Note: the PDK is modified. The flow below ran on ASAP7 with modified .lib files, in which the cells' delays, pin capacitances and power were randomly rescaled. The results are therefore not those of the original ASAP7. The other PDK files (.lef, .gds, wire RC) are unchanged.

[config.mk]
export PLATFORM = asap7
export DESIGN_NAME = sram_rr_arbiter
export DESIGN_NICKNAME = d
export VERILOG_FILES = /design/src/rtl/sram_arb_pkg.sv /design/src/rtl/rr_pick.sv /design/src/rtl/sram_rr_arbiter.sv
export SDC_FILE = /design/constraint.sdc
export NUM_CORES = 1
export LEC_CHECK = 0
export BC_NLDM_LIB_FILES = /design/modified/asap7sc7p5t_AO_RVT_FF_nldm_211120.lib /design/modified/asap7sc7p5t_INVBUF_RVT_FF_nldm_220122.lib /design/modified/asap7sc7p5t_OA_RVT_FF_nldm_211120.lib /design/modified/asap7sc7p5t_SIMPLE_RVT_FF_nldm_211120.lib /design/modified/asap7sc7p5t_SEQ_RVT_FF_nldm_220123.lib
export BUFFER_PORTS_ARGS = -buffer_cell BUFx2_ASAP7_75t_R
export CORE_UTILIZATION = 35
export CORNER = BC
export DETAILED_ROUTE_END_ITERATION = 10
export PLACE_DENSITY = 0.77
export SETUP_SLACK_MARGIN = 2.0
export SYNTH_ARGS = -nofsm -noshare
export SYNTH_HDL_FRONTEND = slang
export SYNTH_SLANG_ARGS = --single-unit
[constraint.sdc]
# times in ps, capacitances in fF
create_clock -name i_clk -period 265 [get_ports i_clk]
set_clock_uncertainty 5 [all_clocks]
set_input_delay 13.25 -clock i_clk [delete_from_list [all_inputs] [get_ports i_clk]]
set_output_delay 13.25 -clock i_clk [all_outputs]
set_load 5 [all_outputs]
[src/rtl/sram_arb_pkg.sv]
// rtl/sram_arb_pkg.sv - shared types and helpers for the round-robin SRAM arbiter
package sram_arb_pkg;

  typedef enum logic [1:0] {
    S_IDLE,
    S_RD,
    S_RSP
  } ArbState;

  // Index width for n requesters; never narrower than one bit.
  function automatic int idw(input int n);
    return (n > 1) ? $clog2(n) : 1;
  endfunction

endpackage

[src/rtl/rr_pick.sv]
// rtl/rr_pick.sv - combinational round-robin picker: first set mask bit at or after ptr
module rr_pick
  import sram_arb_pkg::*;
#(
  parameter int N  = 4,
  parameter int IW = idw(N)
) (
  input  logic [N-1:0]  mask,
  input  logic [IW-1:0] ptr,
  output logic [N-1:0]  grant_oh,
  output logic [IW-1:0] grant_idx,
  output logic          any
);

  always_comb begin
    int idx;
    idx       = 0;
    grant_oh  = '0;
    grant_idx = '0;
    any       = 1'b0;
    for (int i = 0; i < N; i++) begin
      // ptr is always < N, so one subtraction is enough to wrap
      idx = int'(ptr) + i;
      if (idx >= N) idx = idx - N;
      if (!any && mask[idx]) begin
        any           = 1'b1;
        grant_oh[idx] = 1'b1;
        grant_idx     = IW'(idx);
      end
    end
  end

endmodule

[src/rtl/sram_rr_arbiter.sv]
// rtl/sram_rr_arbiter.sv - shares one single-port SRAM among N_REQ rdyack requesters, round-robin
module sram_rr_arbiter
  import sram_arb_pkg::*;
#(
  parameter int N_REQ = 4,
  parameter int AW    = 10,
  parameter int DW    = 16,
  localparam int IDW  = idw(N_REQ)
) (
  input  logic                      i_clk,
  input  logic                      i_rst,
  input  logic [N_REQ-1:0]          req_rdy,
  output logic [N_REQ-1:0]          req_ack,
  input  logic [N_REQ-1:0]          req_we,
  input  logic [N_REQ-1:0][AW-1:0]  req_addr,
  input  logic [N_REQ-1:0][DW-1:0]  req_wdata,
  output logic                      rsp_rdy,
  input  logic                      rsp_ack,
  output logic [IDW-1:0]            rsp_id,
  output logic [DW-1:0]             rsp_data,
  output logic                      sram_ce,
  output logic                      sram_we,
  output logic [AW-1:0]             sram_addr,
  output logic [DW-1:0]             sram_wdata,
  input  logic [DW-1:0]             sram_rdata
);

  ArbState          state, state_nxt;
  logic [IDW-1:0]   rr_ptr;
  logic [IDW-1:0]   rd_id;
  logic [N_REQ-1:0] elig;
  logic [N_REQ-1:0] grant_oh;
  logic [IDW-1:0]   grant_idx;
  logic             grant_any;
  logic             grant_rd;

  // Only writes may overlap a pending response; reads wait for the port to be free again.
  always_comb begin
    elig = '0;
    case (state)
      S_IDLE:  elig = req_rdy;
      S_RSP:   elig = req_rdy & req_we;
      default: elig = '0;
    endcase
    if (i_rst) elig = '0;
  end

  rr_pick #(
    .N  (N_REQ),
    .IW (IDW)
  ) u_pick (
    .mask      (elig),
    .ptr       (rr_ptr),
    .grant_oh  (grant_oh),
    .grant_idx (grant_idx),
    .any       (grant_any)
  );

  assign req_ack    = grant_oh;
  assign sram_ce    = grant_any;
  assign sram_we    = grant_any & req_we[grant_idx];
  assign sram_addr  = req_addr[grant_idx];
  assign sram_wdata = req_wdata[grant_idx];
  assign grant_rd   = grant_any & ~req_we[grant_idx];
  assign rsp_rdy    = (state == S_RSP);

  always_comb begin
    state_nxt = state;
    case (state)
      S_IDLE:  if (grant_rd) state_nxt = S_RD;
      S_RD:    state_nxt = S_RSP;
      S_RSP:   if (rsp_ack) state_nxt = S_IDLE;
      default: state_nxt = S_IDLE;
    endcase
  end

  always_ff @(posedge i_clk) begin
    if (i_rst) begin
      state    <= S_IDLE;
      rr_ptr   <= '0;
      rd_id    <= '0;
      rsp_id   <= '0;
      rsp_data <= '0;
    end else begin
      state <= state_nxt;
      if (grant_any) begin
        rr_ptr <= (grant_idx == IDW'(N_REQ - 1)) ? '0 : grant_idx + 1'b1;
      end
      if (state == S_IDLE && grant_rd) begin
        rd_id <= grant_idx;
      end
      // SRAM data is captured once, so later writes to the same address cannot disturb it
      if (state == S_RD) begin
        rsp_data <= sram_rdata;
        rsp_id   <= rd_id;
      end
    end
  end

endmodule
[asap7_excerpts/config.mk]
# From asap7/config.mk (excerpt)
# A value set with ?= is a default, which the design's own settings replace.
export DONT_USE_CELLS          = *x1p*_ASAP7* *xp*_ASAP7*
export DONT_USE_CELLS          += SDF* ICG*
export IO_PLACER_H             ?= M4
export IO_PLACER_V             ?= M5
export MIN_ROUTING_LAYER       ?= M2
export MIN_CLK_ROUTING_LAYER   ?= M4
export MAX_ROUTING_LAYER       ?= M7
[asap7_excerpts/tech.lef]
# From asap7/lef/asap7_tech_1x_201209.lef (excerpt)
LAYER M1
  TYPE ROUTING ;
  DIRECTION VERTICAL ;
  PITCH 0.036 ;
  WIDTH 0.018 ;
END M1
LAYER M2
  TYPE ROUTING ;
  DIRECTION HORIZONTAL ;
  WIDTH 0.018 ;
  PITCH 0.045 0.036 ;
END M2
LAYER M3
  TYPE ROUTING ;
  DIRECTION VERTICAL ;
  PITCH 0.036 ;
  WIDTH 0.018 ;
END M3
LAYER M4
  TYPE ROUTING ;
  DIRECTION HORIZONTAL ;
  PITCH 0.048 ;
  WIDTH 0.024 ;
END M4
LAYER M5
  TYPE ROUTING ;
  DIRECTION VERTICAL ;
  PITCH 0.048 ;
  WIDTH 0.024 ;
END M5
LAYER M6
  TYPE ROUTING ;
  DIRECTION HORIZONTAL ;
  PITCH 0.064 ;
  WIDTH 0.032 ;
END M6
LAYER M7
  TYPE ROUTING ;
  DIRECTION VERTICAL ;
  PITCH 0.064 ;
  WIDTH 0.032 ;
  TYPE ROUTING ;
  DIRECTION VERTICAL ;
END M7
# From asap7/lef/asap7sc7p5t_28_R_1x_220121a.lef (excerpt)
SITE asap7sc7p5t
  CLASS CORE ;
  SIZE 0.054 BY 0.270 ;
END asap7sc7p5t
[asap7_excerpts/setRC.tcl]
# From asap7/setRC.tcl (excerpt)
# Resistance in kohm and capacitance in fF, per um of wire. Final timing uses extracted values instead.
set_layer_rc -layer M2 -resistance 4.62311E-02 -capacitance 1.84542E-01
set_layer_rc -layer M3 -resistance 3.63251E-02 -capacitance 1.53955E-01
set_layer_rc -layer M4 -resistance 2.03083E-02 -capacitance 1.89434E-01
set_layer_rc -layer M5 -resistance 1.93005E-02 -capacitance 1.71593E-01
set_layer_rc -layer M6 -resistance 1.18619E-02 -capacitance 1.76146E-01
set_layer_rc -layer M7 -resistance 1.25311E-02 -capacitance 1.47030E-01
set_wire_rc -signal -resistance 3.23151E-02 -capacitance 1.73323E-01
set_wire_rc -clock -resistance 5.13971E-02 -capacitance 1.44549E-01
[asap7_excerpts/modified/cells.lib]
/* modified .lib (not the original values) */
/* An excerpt, not the whole library; the values are the modified ones that the flow read. It holds,
   for a selection of cell families, the type with the most instances after synthesis (run 1). Some
   cells of the worst setup path after synthesis (run 1) are included. Delay tables are given for
   some arcs of that path, cut to the rows and columns near its slews and loads. Where several
   tables fit an arc's edges, the slowest sets its delay; tables that set no delay on this path are
   left out. Further tables are examples, with their first few index points only. Units and nominal
   conditions, the same in each file, are given once. Other cells, attributes and tables are
   omitted. */
/* /design/modified/asap7sc7p5t_AO_RVT_FF_nldm_211120.lib (modified) */
library (asap7sc7p5t_AO_RVT_FF_nldm_211120) {
  delay_model : table_lookup;
  capacitive_load_unit (1,ff);
  leakage_power_unit : "1pW";
  time_unit : "1ps";
  voltage_unit : "1V";
  input_threshold_pct_fall : 50;
  input_threshold_pct_rise : 50;
  nom_voltage : 0.77;
  output_threshold_pct_fall : 50;
  output_threshold_pct_rise : 50;
  slew_lower_threshold_pct_fall : 10;
  slew_lower_threshold_pct_rise : 10;
  slew_upper_threshold_pct_fall : 90;
  slew_upper_threshold_pct_rise : 90;
  lu_table_template (delay_template_7x7_x1) {
    variable_1 : input_net_transition;
    variable_2 : total_output_net_capacitance;
  }
  power_lut_template (power_template_7x7_x1) {
    variable_1 : input_transition_time;
    variable_2 : total_output_net_capacitance;
  }
  cell (AO21x1_ASAP7_75t_R) {
    area : 0.08748;
    leakage_power () {
      value : 83.6554;
    }
    pin (Y) {
      direction : output;
      function : "(A1 * A2) + (B)";
      timing () {
        related_pin : "B";
        timing_sense : positive_unate;
        timing_type : combinational;
        when : "(!A1 * A2)";
        cell_rise (delay_template_7x7_x1) {
          index_1 ("10, 20");
          index_2 ("0.72, 1.44");
          values ( \
            "13.1333, 15.4716", \
            "15.4882, 17.8749" \
          );
        }
      }
      internal_power () {
        related_pin : "B";
        when : "(!A1 * !A2)";
        rise_power (power_template_7x7_x1) {
          index_1 ("5, 10");
          index_2 ("0.72, 1.44");
          values ( \
            "0.124563, 0.130423", \
            "0.118582, 0.123404" \
          );
        }
      }
    }
    pin (A1) {
      direction : input;
      capacitance : 0.458806;
      rise_capacitance : 0.458806;
      fall_capacitance : 0.452582;
    }
    pin (A2) {
      direction : input;
      capacitance : 0.469288;
      rise_capacitance : 0.469288;
      fall_capacitance : 0.469161;
    }
    pin (B) {
      direction : input;
      capacitance : 0.469503;
      rise_capacitance : 0.463845;
      fall_capacitance : 0.469503;
    }
  }
}
/* /design/modified/asap7sc7p5t_INVBUF_RVT_FF_nldm_220122.lib (modified) */
library (asap7sc7p5t_INVBUF_RVT_FF_nldm_211120) {
  lu_table_template (delay_template_7x7_x1) {
    variable_1 : input_net_transition;
    variable_2 : total_output_net_capacitance;
  }
  cell (BUFx2_ASAP7_75t_R) {
    area : 0.0729;
    leakage_power () {
      value : 77.411;
    }
    pin (Y) {
      direction : output;
      function : "A";
    }
    pin (A) {
      direction : input;
      capacitance : 0.54819;
      rise_capacitance : 0.54819;
      fall_capacitance : 0.547871;
    }
  }
  cell (BUFx6f_ASAP7_75t_R) {
    area : 0.1458;
    pin (Y) {
      direction : output;
      function : "A";
      timing () {
        related_pin : "A";
        timing_sense : positive_unate;
        timing_type : combinational;
        cell_rise (delay_template_7x7_x1) {
          index_1 ("10, 20");
          index_2 ("2.88, 5.76, 11.52");
          values ( \
            "17.6022, 19.9345, 23.9531", \
            "21.1008, 23.4601, 27.4961" \
          );
        }
      }
    }
    pin (A) {
      direction : input;
      capacitance : 1.2665;
      rise_capacitance : 1.2665;
      fall_capacitance : 1.26314;
    }
  }
  cell (INVx1_ASAP7_75t_R) {
    area : 0.04374;
    leakage_power () {
      value : 28.3761;
    }
    pin (Y) {
      direction : output;
      function : "!A";
      timing () {
        related_pin : "A";
        timing_sense : negative_unate;
        timing_type : combinational;
        cell_rise (delay_template_7x7_x1) {
          index_1 ("5, 10");
          index_2 ("0.72, 1.44, 2.88");
          values ( \
            "4.94214, 6.82132, 10.5011", \
            "6.34855, 8.42151, 12.0847" \
          );
        }
      }
    }
    pin (A) {
      direction : input;
      capacitance : 0.69739;
      rise_capacitance : 0.697352;
      fall_capacitance : 0.69739;
    }
  }
}
/* /design/modified/asap7sc7p5t_OA_RVT_FF_nldm_211120.lib (modified) */
library (asap7sc7p5t_OA_RVT_FF_nldm_211120) {
  lu_table_template (delay_template_7x7_x1) {
    variable_1 : input_net_transition;
    variable_2 : total_output_net_capacitance;
  }
  cell (OA21x2_ASAP7_75t_R) {
    area : 0.10206;
    leakage_power () {
      value : 159.831;
    }
    pin (Y) {
      direction : output;
      function : "(A1 * B) + (A2 * B)";
      timing () {
        related_pin : "B";
        timing_sense : positive_unate;
        timing_type : combinational;
        when : "(A1 * !A2)";
        cell_rise (delay_template_7x7_x1) {
          index_1 ("5, 10");
          index_2 ("1.44, 2.88, 5.76, 11.52");
          values ( \
            "18.3293, 21.2118, 26.1597, 35.1506", \
            "19.3667, 22.2474, 27.1957, 36.1937" \
          );
        }
      }
    }
    pin (A1) {
      direction : input;
      capacitance : 0.612173;
      rise_capacitance : 0.604019;
      fall_capacitance : 0.612173;
    }
    pin (A2) {
      direction : input;
      capacitance : 0.642005;
      rise_capacitance : 0.642005;
      fall_capacitance : 0.641937;
    }
    pin (B) {
      direction : input;
      capacitance : 0.629958;
      rise_capacitance : 0.629958;
      fall_capacitance : 0.622959;
    }
  }
}
/* /design/modified/asap7sc7p5t_SIMPLE_RVT_FF_nldm_211120.lib (modified) */
library (asap7sc7p5t_SIMPLE_RVT_FF_nldm_250407) {
  lu_table_template (delay_template_7x7) {
    variable_1 : input_net_transition;
    variable_2 : total_output_net_capacitance;
  }
  power_lut_template (power_template_7x7) {
    variable_1 : input_transition_time;
    variable_2 : total_output_net_capacitance;
  }
  cell (AND3x1_ASAP7_75t_R) {
    area : 0.08748;
    cell_leakage_power : 94.789;
    leakage_power () {
      value : 94.789;
    }
    pin (Y) {
      direction : output;
      function : "(A * B * C)";
      internal_power () {
        related_pin : "C";
        rise_power (power_template_7x7) {
          index_1 ("5, 10, 20");
          index_2 ("0.72, 1.44, 2.88");
          values ( \
            "0.438171, 0.45007, 0.464429", \
            "0.425251, 0.437022, 0.451426", \
            "0.413263, 0.420964, 0.433795" \
          );
        }
      }
    }
    pin (A) {
      direction : input;
      capacitance : 0.653322;
      rise_capacitance : 0.652422;
      fall_capacitance : 0.653322;
    }
    pin (B) {
      direction : input;
      capacitance : 0.612447;
      rise_capacitance : 0.612447;
      fall_capacitance : 0.601276;
    }
    pin (C) {
      direction : input;
      capacitance : 0.645417;
      rise_capacitance : 0.645417;
      fall_capacitance : 0.633478;
    }
  }
  cell (AND4x2_ASAP7_75t_R) {
    area : 0.11664;
    pin (Y) {
      direction : output;
      function : "(A * B * C * D)";
      timing () {
        related_pin : "D";
        timing_sense : positive_unate;
        timing_type : combinational;
        cell_rise (delay_template_7x7) {
          index_1 ("5, 10, 20");
          index_2 ("2.88, 5.76, 11.52");
          values ( \
            "43.4589, 51.2899, 64.4876", \
            "44.3768, 52.205, 65.4038", \
            "45.911, 53.7364, 66.9366" \
          );
        }
      }
    }
    pin (A) {
      direction : input;
      capacitance : 0.656848;
      rise_capacitance : 0.655768;
      fall_capacitance : 0.656848;
    }
    pin (B) {
      direction : input;
      capacitance : 0.613642;
      rise_capacitance : 0.613642;
      fall_capacitance : 0.602716;
    }
    pin (C) {
      direction : input;
      capacitance : 0.611367;
      rise_capacitance : 0.611367;
      fall_capacitance : 0.600087;
    }
    pin (D) {
      direction : input;
      capacitance : 0.629098;
      rise_capacitance : 0.629098;
      fall_capacitance : 0.616871;
    }
  }
  cell (NAND2x1_ASAP7_75t_R) {
    area : 0.08748;
    cell_leakage_power : 67.181;
    leakage_power () {
      value : 67.181;
    }
    pin (Y) {
      direction : output;
      function : "(!A) + (!B)";
      timing () {
        related_pin : "A";
        timing_sense : negative_unate;
        timing_type : combinational;
        cell_rise (delay_template_7x7) {
          index_1 ("5, 10");
          index_2 ("0.72, 1.44");
          values ( \
            "8.76308, 11.0256", \
            "10.6152, 12.8913" \
          );
        }
      }
    }
    pin (A) {
      direction : input;
      capacitance : 0.906343;
      rise_capacitance : 0.906343;
      fall_capacitance : 0.87806;
    }
    pin (B) {
      direction : input;
      capacitance : 0.907662;
      rise_capacitance : 0.90631;
      fall_capacitance : 0.907662;
    }
  }
  cell (NOR2x1_ASAP7_75t_R) {
    area : 0.08748;
    cell_leakage_power : 50.0015;
    leakage_power () {
      value : 50.0015;
    }
    pin (Y) {
      direction : output;
      function : "(!A * !B)";
      timing () {
        related_pin : "A";
        timing_sense : negative_unate;
        timing_type : combinational;
        cell_rise (delay_template_7x7) {
          index_1 ("5, 10");
          index_2 ("0.72, 1.44");
          values ( \
            "6.0407, 7.72253", \
            "7.12574, 8.86125" \
          );
        }
      }
    }
    pin (A) {
      direction : input;
      capacitance : 1.00228;
      rise_capacitance : 0.96853;
      fall_capacitance : 1.00228;
    }
    pin (B) {
      direction : input;
      capacitance : 1.01585;
      rise_capacitance : 1.01585;
      fall_capacitance : 1.01405;
    }
  }
  cell (OR2x2_ASAP7_75t_R) {
    area : 0.08748;
    cell_leakage_power : 150.587;
    leakage_power () {
      value : 150.587;
    }
    pin (Y) {
      direction : output;
      function : "(A) + (B)";
      timing () {
        related_pin : "B";
        timing_sense : positive_unate;
        timing_type : combinational;
        cell_rise (delay_template_7x7) {
          index_1 ("5, 10, 20");
          index_2 ("1.44, 2.88, 5.76");
          values ( \
            "10.8186, 12.6986, 16.011", \
            "12.0344, 13.9109, 17.2273", \
            "14.2554, 16.1298, 19.4479" \
          );
        }
      }
    }
    pin (A) {
      direction : input;
      capacitance : 0.459295;
      rise_capacitance : 0.449209;
      fall_capacitance : 0.459295;
    }
    pin (B) {
      direction : input;
      capacitance : 0.457634;
      rise_capacitance : 0.457634;
      fall_capacitance : 0.457177;
    }
  }
}
/* /design/modified/asap7sc7p5t_SEQ_RVT_FF_nldm_220123.lib (modified) */
library (asap7sc7p5t_SEQ_RVT_FF_nldm_220123) {
  lu_table_template (delay_template_7x7) {
    variable_1 : input_net_transition;
    variable_2 : total_output_net_capacitance;
  }
  power_lut_template (passive_power_template_7x1) {
    variable_1 : input_transition_time;
  }
  cell (DFFHQNx1_ASAP7_75t_R) {
    area : 0.2916;
    leakage_power () {
      value : 192.893;
    }
    pin (QN) {
      direction : output;
      function : "IQN";
      timing () {
        related_pin : "CLK";
        timing_sense : non_unate;
        timing_type : rising_edge;
        cell_rise (delay_template_7x7) {
          index_1 ("5, 10, 20");
          index_2 ("0.72, 1.44");
          values ( \
            "38.143, 41.9074", \
            "39.9204, 43.6398", \
            "42.8176, 46.5842" \
          );
        }
      }
    }
    pin (CLK) {
      direction : input;
      capacitance : 0.370627;
      rise_capacitance : 0.367389;
      fall_capacitance : 0.370627;
      internal_power () {
        when : "(!D * !QN)";
        fall_power (passive_power_template_7x1) {
          index_1 ("5, 10, 20");
          values ( \
            "0.963518, 0.955741, 0.948819" \
          );
        }
      }
    }
    pin (D) {
      direction : input;
      capacitance : 0.441158;
      rise_capacitance : 0.441158;
      fall_capacitance : 0.439672;
    }
    ff (IQN,IQNN) {
      clocked_on : "CLK";
      next_state : "!D";
    }
  }
}
Results with the modified .lib:
# == The excerpt's cells in the synthesized netlist (run 1) ==
# synth_cells_by_type
cell_type,count,area_um2
AO21x1,72,6.299
AND3x1,55,4.811
OR2x2,31,2.712
BUFx2,28,2.041
OA21x2,27,2.756
INVx1,26,1.137
DFFHQNx1,24,6.998
NOR2x1,5,0.437
BUFx6f,3,0.437
NAND2x1,3,0.262
AND4x2,1,0.117
other types (16),52,6.182
all cells,327,34.190

# == Cell delays on the worst setup path before layout (run 1) ==
# OpenSTA, ideal clock, no wires.
# synth_launch
path_type,register -> output
launch_clock_arrival_ps,0.0
# synth_path_arcs
cell_type,pins,edges,in_slew_ps,load_cap_fF,cell_delay_ps
DFFHQNx1,CLK -> QN,rise -> rise,0.0,1.27,39.3
BUFx6f,A -> Y,rise -> rise,18.3,5.74,22.9
OR2x2,A -> Y,rise -> rise,12.9,0.63,12.3
AND4x2,D -> Y,rise -> rise,4.6,4.47,47.7
OA211x2,A2 -> Y,rise -> rise,31.8,1.81,29.5
BUFx6f,A -> Y,rise -> rise,13.4,7.21,22.1
BUFx2,A -> Y,rise -> rise,14.8,6.45,31.8
AND3x1,C -> Y,rise -> rise,30.5,0.46,27.9
AO21x1,B -> Y,rise -> rise,11.9,0.46,12.7
OR2x2,B -> Y,rise -> rise,7.5,0.63,10.4
OA21x2,B -> Y,rise -> rise,4.8,5.00,24.8
# synth_path_end
arrival_time_ps,281.4
t_required_ps,246.7
path_slack_ps,-34.6

Results with the modified .lib:
==> summary.txt, run 1 <==
ys flop type -> DFFHQNx1
cells after synthesis -> 327
Hold Worst Slack -> 1.297 ps
footprint of the multi-input gates -> 24.03 µm²
fmax -> 2876 MHz
Worst Path Required -> 247 ps
synth warn -> 1
CTS clk-pin slew, worst paths -> 30 ps
CP endpoint kind -> primary output
main area contributors after synthesis -> DFFHQNx1, AO21x1, AND3x1, OA21x2, OR2x2
failing checks -> setup timing
Via density -> 6.713
DRC -> 0
Clock Path Buffers -> 2
final setup TNS -> -2519 ps
grt ovf -> 0
DRT antenna net count -> 0
Leak -> 44.52 nW
core footprint -> 95.53 µm²
I/O pins -> 182
min-delay worst type -> in2reg
post-placement cell area -> 50.86 µm²
Comb power frac -> 0.795
register area -> 7.013 µm²
Final nets -> 691
Final GP Congestion -> 0.5482
first-pass GRT wire length -> 1873 µm
crit share post-route -> 1.312
Slew Limit Headroom -> 0.6572
Async SR Flop Fraction -> 0
RSZ-0062 raised after global routing -> yes
Post-Syn Area -> 34.19 µm²
TritonCTS Buffers -> 3
DP Worst Slack -> -42.32 ps
sequential-to-total area share from yosys stat -> 0.2047
Sw Ratio -> 0.3822
antenna diode count -> 0
largest net degree at the start of global routing -> 36
VDD IR max -> 10.15 mV
Seq pwr share -> 0.179
DRT Pass-1 Iters -> 4
Synth area leader -> DFFHQNx1
die width -> 11.88 µm
mean post-synth cell area -> 0.1046 µm²
Setup violations, final -> 36
max cap viols -> 0
Routed WL -> 1301 µm
Tot Pwr -> 1.866 mW
clk sinks -> 24
synthesized net count -> 458
Hold Violations, Final -> 0
post-route cell area -> 57.31 µm²
Iteration-0 DRC Markers -> 84
final worst slack -> -82.71 ps
clock insertion delay at the later pin of the skew report -> 46 ps
PwrDens -> 32560 mW/mm²
Post-DP HPWL -> 926.5 µm
post-synth top area share -> 0.2047
Final Slew Violations -> 0
die span in y -> 11.88 µm
status -> finished, violations left
arrival time worst endpoint -> 329 ps
Worst Setup Start Kind -> register
DR WL/cell -> 2.065 µm
die area -> 141.2 µm²
Slew @ Worst Pin -> 109.7 ps
Root Buffer -> BUFx2
effective utilization at floorplan -> 0.3579
crit-path max FO -> 17
GRT Util Overall -> 0.1016
CTS tree -> done
min Tclk post-route -> 347.7 ps
clock network power share -> 0.026
routed vias -> 4229
Row Count -> 36
synth unique cells -> 27
H-tree depth -> 1
number of global-route vias before repair -> 4033
Int Power -> 1.153 mW
Crit Path Class -> reg2out
port bufs -> 181
layout cell share with drive strength beyond 1 -> 0.6434
Fillers -> 503
switching power -> 0.7133 mW
Seq cells post-synth -> 24
area delta synth->final -> 67.63%
==> Yosys cell counts, types with 3 or more instances <==
cell type,instances
AO21x1,72
AND3x1,55
OR2x2,31
BUFx2,28
OA21x2,27
INVx1,26
DFFHQNx1,24
OA211x2,22
AND2x2,7
NOR2x1,5
AND4x1,3
BUFx6f,3
NAND2x1,3
OR5x1,3
==> sequential cells by signal, indices dropped and copies added (netlist names) <==
signal	count
rr_ptr	2
rsp_id	2
state	2
rsp_data	16
rd_id	2
==> path summary, 6_finish.rpt <==
path                                startpoint      endpoint  slack [ps]  cells after the start
worst max-delay path                  state[1]  sram_addr[3]         -83                     10
worst min-delay path            sram_rdata[14]  rsp_data[14]           1                      3
worst max register to register        state[1]      rd_id[1]         -32                      9
worst min register to register        rd_id[0]      rd_id[0]          47                      2
==> critical path, stage by stage, from the launching register on <==
cell and delay, ps:
DFFHQNx2 59, BUFx3 23, NOR2x1 8, OR5x1 28, OA211x2 38, NAND2x2 26, BUFx6f 31, AO21x1 17
OR2x2 10, OA21x2 18, BUFx6f 19
==> placed cells by master (no fill, tap or decap), types with 3 or more instances in the layout <==
master,Yosys,final
AO211x2,2,3
BUFx3,1,36
AND2x2,7,5
NAND2x1,3,3
INVx1,26,26
NOR2x1,5,4
AND3x1,55,55
OA211x2,22,23
AND4x1,3,3
AO21x1,72,72
OA21x2,27,27
DFFHQNx1,24,23
OR2x2,31,31
OR5x1,3,3
BUFx2,28,180
BUFx6f,3,42
==> layer usage <==
metal | share of wire | GRT usage | up-vias | routed length (µm)
M7 | 0 | 0 | - | 0
M5 | 0.055 | 0.02725 | 0 | 71
M1 | - | - | 1629 | -
M4 | 0.20 | 0.05523 | 82 | 254
M6 | 0 | 0 | 0 | 0
M2 | 0.30 | 0.2016 | 2134 | 387
M3 | 0.45 | 0.2110 | 384 | 588
==> cells by family after synthesis <==
group,Yosys count,synth area share
AO/OA/AOI/OAI,131,0.3859
buffers and inverters,58,0.1083
flip-flops,24,0.2047
AND/OR/NAND/NOR,114,0.3011
==> final cells by class <==
type	count	area share
well taps	72	0.03663
flip-flops and latches	24	0.1224
repair buffers	258	0.3981
clock buffers	3	0.003816
inverters	26	0.01984
multi-input cells	247	0.4192
==> power by group through the flow <==
stage	Combinational [mW]	Sequential [mW]	Clock, mW
2_1_floorplan	0.934	0.339	0
3_3_place_gp	1.22	0.341	0
3_5_place_dp	1.23	0.342	0
4_1_cts	1.41	0.333	0.0482
5_1_grt	1.53	0.336	0.0519
6_report	1.48	0.333	0.0487
==> through the flow <==
| stage | std cells | utilization |
|---|---|---|
| detailed placement | 587 | 0.5324 |
| global route | 630 | 0.6000 |
| finish | 630 | 0.6000 |
| floorplan | 327 | - |
| CTS | 619 | 0.5846 |
| global placement | 587 | 0.5324 |
==> what timing repair did <==
action,CTS,global route
pin swaps,5,10
gates resized for setup,86,22
setup endpoints to repair,36,36
endpoints found under the hold margin,17,3
setup buffers,2,7
gates cloned,8,2
hold buffers,19,3
(Power assumes the default switching activity.)
==> inputs of run 2 (changes only) <==
--- a/config.mk
+++ b/config.mk
@@ -10,8 +10,11 @@
 export CORE_UTILIZATION = 35
 export CORNER = BC
 export DETAILED_ROUTE_END_ITERATION = 10
+export GPL_TIMING_DRIVEN = 0
 export PLACE_DENSITY = 0.77
 export SETUP_SLACK_MARGIN = 2.0
+export SKIP_LAST_GASP = 1
 export SYNTH_ARGS = -nofsm -noshare
 export SYNTH_HDL_FRONTEND = slang
 export SYNTH_SLANG_ARGS = --single-unit
+export TNS_END_PERCENT = 50
Results with the modified .lib:
==> run 2 against run 1 <==
The run still ends with setup timing unresolved. Non-clock buffer count unchanged. First-iteration DRC count decreased by 29%. Maximum frequency decreased by 3.2%. Worst setup slack got worse by 11 ps. Highest routed layer unchanged.
==> summary.txt, run 2 (synthesized netlist as in run 1, its figures left out) <==
status -> finished, violations left
failing checks -> setup timing
VDD IR max -> 9.395 mV (-7.5%)
DRT antenna net count -> 0 (unchanged)
antenna diode count -> 0 (unchanged)
Setup violations, final -> 35 (-2.8%)
effective utilization at floorplan -> 0.3579 (unchanged)
Routed WL -> 1202 µm (-7.6%)
min Tclk post-route -> 359.2 ps (+11.44 ps)
die area -> 141.2 µm² (unchanged)
CP endpoint kind -> primary output
CTS tree -> done
max cap viols -> 0 (unchanged)
TritonCTS Buffers -> 3 (unchanged)
DR WL/cell -> 1.908 µm (-7.6%)
Hold Violations, Final -> 0 (unchanged)
Hold Crit Start -> sram_rdata[13]
Reg with most FFs -> rsp_data
RSZ-0062 raised after global routing -> yes
fmax -> 2784 MHz (-3.2%)
H-tree depth -> 1 (unchanged)
Clock Path Buffers -> 2 (unchanged)
number of global-route vias before repair -> 4002 (-0.77%)
WHS Path Cells -> 3 (unchanged)
I/O pins -> 182 (unchanged)
area delta synth->final -> 65.67%
critical path launch point -> state[1]
most frequent cells in the layout -> BUFx2, AO21x1, AND3x1
clk sinks -> 24 (unchanged)
DRC -> 0 (unchanged)
arrival time worst endpoint -> 341 ps (+11 ps)
most common cell after layout, fill and taps aside -> BUFx2
layout cell share with drive strength beyond 1 -> 0.6380 (-0.005376)
first-pass GRT wire length -> 1856 µm (-0.91%)
Slew @ Worst Pin -> 58.82 ps (-50.88 ps)
core footprint -> 95.53 µm² (unchanged)
Via density -> 6.294 (-6.2%)
FF-to-FF path depth -> 9 (unchanged)
flop-to-flop setup slack -> -26 ps (+6 ps)
Worst Path Required -> 247 ps (about the same)
clock insertion delay at the later pin of the skew report -> 47 ps (about the same)
post-route core utilization -> 0.5929 (-0.007020)
end of the worst hold path -> rsp_data[13]
max reg flops -> 16 (unchanged)
Slew Limit Headroom -> 0.8162 (+0.1590)
CTS clk-pin slew, worst paths -> 33 ps (+3 ps)
Final GP Congestion -> 0.5450 (-0.58%)
die span in y -> 11.88 µm (unchanged)
FF-to-FF End -> rr_ptr[1]
Tot Pwr -> 1.810 mW (-3.0%)
die width -> 11.88 µm (unchanged)
footprint of the multi-input gates -> 23.71 µm² (-1.3%)
Iteration-0 DRC Markers -> 60 (-29%)
RR Startpoint -> state[1]
Row Count -> 36 (unchanged)
Post-DP HPWL -> 922.7 µm (-0.41%)
GRT Util Overall -> 0.09986 (-0.001728)
crit-path max FO -> 7 (-10)
Final nets -> 690 (-0.14%)
largest net degree at the start of global routing -> 14 (-61%)
Root Buffer -> BUFx2
final worst slack -> -94.16 ps (-11.44 ps)
register area -> 6.998 µm² (-0.21%)
Crit Path Class -> reg2out
port bufs -> 181 (unchanged)
Final Slew Violations -> 0 (unchanged)
PwrDens -> 31960 mW/mm² (-1.8%)
Leak -> 43.86 nW (-1.5%)
routed vias -> 3965 (-6.2%)
Fillers -> 490 (-2.6%)
min-delay worst type -> in2reg
Worst Setup Start Kind -> register
DRT Pass-1 Iters -> 2 (-2)
crit share post-route -> 1.355 (+0.04318)
grt ovf -> 0 (unchanged)
## run 2: timing repair
action / CTS / global route
setup buffers: 9 / 0
endpoints found under the setup margin: 36 / 36
gates cloned: 8 / 0
hold endpoints to repair: 19 / 4
hold buffers: 25 / 4
resized for setup: 99 / 2
pin swaps: 3 / 2
## run 2: report_power, final
group / internal (mW) / switching (mW)
Combinational: 0.789 / 0.636
Clock: 0.0181 / 0.0329
Sequential: 0.308 / 0.0272
Total: 1.11 / 0.696
## run 2: per-layer routing
| layer | part of all wire | vias up | global-route usage | wire (µm) |
|---|---|---|---|---|
| M5 | 0.058 | 0 | 0.02546 | 70 |
| M4 | 0.21 | 64 | 0.06420 | 256 |
| M2 | 0.31 | 1946 | 0.2005 | 368 |
| M1 | - | 1623 | - | - |
| M7 | 0 | - | 0 | 0 |
| M6 | 0 | 0 | 0 | 0 |
| M3 | 0.42 | 332 | 0.1988 | 508 |
## run 2: final cells by class
| type | count | share of cell area |
|---|---|---|
| multi-input combinational | 246 | 0.4185 |
| tap | 72 | 0.03707 |
| buffer | 32 | 0.07156 |
| sequential | 24 | 0.1236 |
| clock inverter | 1 | 0.0007722 |
| timing repair buffer | 226 | 0.3246 |
| clock buffer | 3 | 0.003861 |
| inverter | 26 | 0.02008 |
## run 2: worst max path at each step
| stage | depth (start not counted) | slack [ps] | end |
|---|---|---|---|
| floorplan | 10 | -22 | sram_addr[8] |
| global placement | 11 | -59 | sram_addr[9] |
| detailed placement | 11 | -61 | sram_wdata[11] |
| CTS | 11 | -93 | sram_addr[8] |
| global route | 11 | -104 | sram_wdata[2] |
| finish | 11 | -94 | sram_wdata[2] |
## run 2: through the flow
step | area [µm²] | hold slack (ps) | TNS [ps] | setup WS (ps) | instances
after floorplan | 34.93 | 1.981 | -606.0 | -21.72 | 327
after global placement | 50.23 | 27.48 | -1680 | -58.91 | 580
after detailed placement | 50.23 | 28.04 | -1710 | -60.64 | 580
after CTS | 56.32 | 0.08923 | -2848 | -93.32 | 626
after global routing | 56.64 | 0.1291 | -3164 | -104.4 | 630
final | 56.64 | 1.192 | -2842 | -94.16 | 630
## run 2: worst max-delay path, stage by stage, from the launching register on
cell      delay [ps]
DFFHQNx1          48
BUFx6f            22
OR2x2             12
AND4x2            43
OA211x2           30
BUFx6f            27
BUFx12f           22
AND3x1            24
AO21x1            13
OR2x2             11
OA21x2            18
BUFx6f            19
==> inputs of run 3 (changes only) <==
--- a/config.mk
+++ b/config.mk
@@ -11,8 +11,8 @@
 export CORNER = BC
 export DETAILED_ROUTE_END_ITERATION = 10
 export GPL_TIMING_DRIVEN = 0
+export MAX_ROUTING_LAYER = M5
 export PLACE_DENSITY = 0.77
-export SETUP_SLACK_MARGIN = 2.0
 export SKIP_LAST_GASP = 1
 export SYNTH_ARGS = -nofsm -noshare
 export SYNTH_HDL_FRONTEND = slang
--- a/constraint.sdc
+++ b/constraint.sdc
@@ -3,4 +3,4 @@
 set_clock_uncertainty 5 [all_clocks]
 set_input_delay 13.25 -clock i_clk [delete_from_list [all_inputs] [get_ports i_clk]]
 set_output_delay 13.25 -clock i_clk [all_outputs]
-set_load 5 [all_outputs]
+set_load 2 [all_outputs]
Results with the modified .lib:
==> run 3 against run 2 <==
The flow still finishes with violations (setup timing). Non-clock buffer count fell by 11. Die area did not move. Critical endpoint is now sram_wdata[7]. Utilization fell by 1.8 points. Sequential share of layout area rose by 0.38 points. Clock power barely moved. Cell count fell by 1.7%. Critical path depth did not move. Highest routed layer unchanged.
==> summary.txt, run 3 (synthesized netlist as in run 1, its figures left out) <==
crit-path max FO -> 8 (+1)
TritonCTS Buffers -> 3 (unchanged)
PwrDens -> 29170 mW/mm² (-8.7%)
Slew @ Worst Pin -> 58.97 ps (+0.1536 ps)
effective utilization at floorplan -> 0.3579 (unchanged)
grt ovf -> 0 (unchanged)
clock network power share -> 0.032 (+0.004)
CTS tree -> done
CP endpoint kind -> primary output
Row Count -> 36 (unchanged)
Tot Pwr -> 1.604 mW (-11%)
most common cell after layout, fill and taps aside -> BUFx2
Final nets -> 679 (-1.6%)
register area -> 6.998 µm² (unchanged)
Setup violations, final -> 35 (unchanged)
first-pass GRT wire length -> 1837 µm (-1.0%)
Hold Violations, Final -> 0 (unchanged)
fmax -> 2766 MHz (-0.66%)
Worst Path Required -> 247 ps (about the same)
Leak -> 41.75 nW (-4.8%)
Post-DP HPWL -> 937 µm (+1.5%)
Root Buffer -> BUFx2
CTS clk-pin slew, worst paths -> 33 ps (about the same)
Non-Filler Instances -> 619 (-1.7%)
max reg flops -> 16 (unchanged)
Iteration-0 DRC Markers -> 74 (+23%)
Int Power -> 1.062 mW (-4.7%)
Slew Limit Headroom -> 0.8157 (about the same)
area delta synth->final -> 60.77%
post-route cell area -> 54.97 µm² (-3.0%)
largest net degree at the start of global routing -> 14 (unchanged)
Crit Path Class -> reg2out
Worst Setup Start Kind -> register
layout cell share with drive strength beyond 1 -> 0.6307 (-0.007280)
H-tree depth -> 1 (unchanged)
crit share post-route -> 1.364 (+0.009012)
number of global-route vias before repair -> 3961 (-1.0%)
failing checks -> setup timing
Via density -> 6.346 (+0.83%)
clk sinks -> 24 (unchanged)
DP Worst Slack -> -55.41 ps (+5.224 ps)
Final Slew Violations -> 0 (unchanged)
Fillers -> 494 (+0.82%)
core footprint -> 95.53 µm² (unchanged)
Comb power frac -> 0.759 (-0.028)
die width -> 11.88 µm (unchanged)
GRT Util Overall -> 0.1280 (+0.02816)
most frequent cells in the layout -> BUFx2, AO21x1, AND3x1
switching power -> 0.5419 mW (-22%)
Clock Path Buffers -> 2 (unchanged)
post-placement cell area -> 49.94 µm² (-0.58%)
DRT Pass-1 Iters -> 2 (unchanged)
arrival time worst endpoint -> 343 ps (+2 ps)
Seq pwr share -> 0.209 (+0.024)
VDD IR max -> 7.822 mV (-17%)
footprint of the multi-input gates -> 23.65 µm² (-0.25%)
port bufs -> 181 (unchanged)
post-route core utilization -> 0.5754 (-0.01755)
DRC -> 0 (unchanged)
Reg with most FFs -> rsp_data
clock insertion delay at the later pin of the skew report -> 47 ps (about the same)
RSZ-0062 raised after global routing -> yes
routed vias -> 3928 (-0.93%)
max cap viols -> 0 (unchanged)
Hold Worst Slack -> 0.7812 ps (-0.4109 ps)
final setup TNS -> -2792 ps (+50.80 ps)
die area -> 141.2 µm² (unchanged)
DRT antenna net count -> 0 (unchanged)
Cells after DPL -> 580 (unchanged)
antenna diode count -> 0 (unchanged)
final worst slack -> -96.54 ps (-2.388 ps)
Final GP Congestion -> 0.6089 (+12%)
DR WL/cell -> 1.939 µm (+1.6%)
min Tclk post-route -> 361.5 ps (+2.388 ps)
min-delay worst type -> in2reg
Routed WL -> 1200 µm (-0.17%)
die span in y -> 11.88 µm (unchanged)
status -> finished, violations left
I/O pins -> 182 (unchanged)
Sw Ratio -> 0.3379 (-0.04643)
-- run 3: layer usage --
| metal | wire [µm] | up-vias | share of wire | track usage |
|---|---|---|---|---|
| M1 | - | 1601 | - | - |
| M3 | 514 | 323 | 0.43 | 0.1961 |
| M5 | 67 | 0 | 0.056 | 0.02486 |
| M6 | 0 | 0 | 0 | - |
| M2 | 375 | 1931 | 0.31 | 0.2086 |
| M7 | 0 | - | 0 | - |
| M4 | 242 | 73 | 0.20 | 0.05032 |
-- run 3: worst max-delay path, stage by stage, from the launching register on --
cell and delay [ps]:
DFFHQNx1 49, BUFx6f 23, OR2x2 12, AND4x2 43
OA211x2 31, BUFx6f 27, BUFx12f 22, AND3x1 27
AO21x1 14, OR2x2 11, OA21x2 19, BUFx6f 17
-- run 3: worst paths after layout --
path         cells after the start     startpoint  slack [ps]             to
min reg2reg                      2       rd_id[0]          47       rd_id[0]
max reg2reg                      9       state[1]         -28      rr_ptr[1]
min                              3  sram_rdata[2]         0.8    rsp_data[2]
max                             11       state[1]         -97  sram_wdata[7]
-- run 3: cell type report --
| class | count | area share |
|---|---|---|
| multi-input cells | 246 | 0.4302 |
| repair buffers | 215 | 0.3101 |
| flip-flops and latches | 24 | 0.1273 |
| plain buffers | 32 | 0.06870 |
| well taps | 72 | 0.03820 |
| inverters | 26 | 0.02069 |
| clock buffers | 3 | 0.003979 |
| clock inverters | 1 | 0.0007958 |
-- run 3: repair_timing --
action | in CTS | in global routing
setup buffers | 5 | 0
hold buffers | 22 | 2
resized for setup | 55 | 6
setup endpoints to repair | 35 | 36
gates cloned | 6 | 0
pin swaps | 12 | 5
hold endpoints to repair | 19 | 2
-- run 3: power by group through the flow --
| stage | Clock, mW | Combinational (mW) | Sequential, mW |
|---|---|---|---|
| 2_1_floorplan | 0 | 0.772 | 0.339 |
| 6_report | 0.0510 | 1.22 | 0.335 |
| 3_5_place_dp | 0 | 1.05 | 0.343 |
| 3_3_place_gp | 0 | 1.04 | 0.343 |
| 5_1_grt | 0.0542 | 1.27 | 0.338 |
| 4_1_cts | 0.0516 | 1.20 | 0.335 |
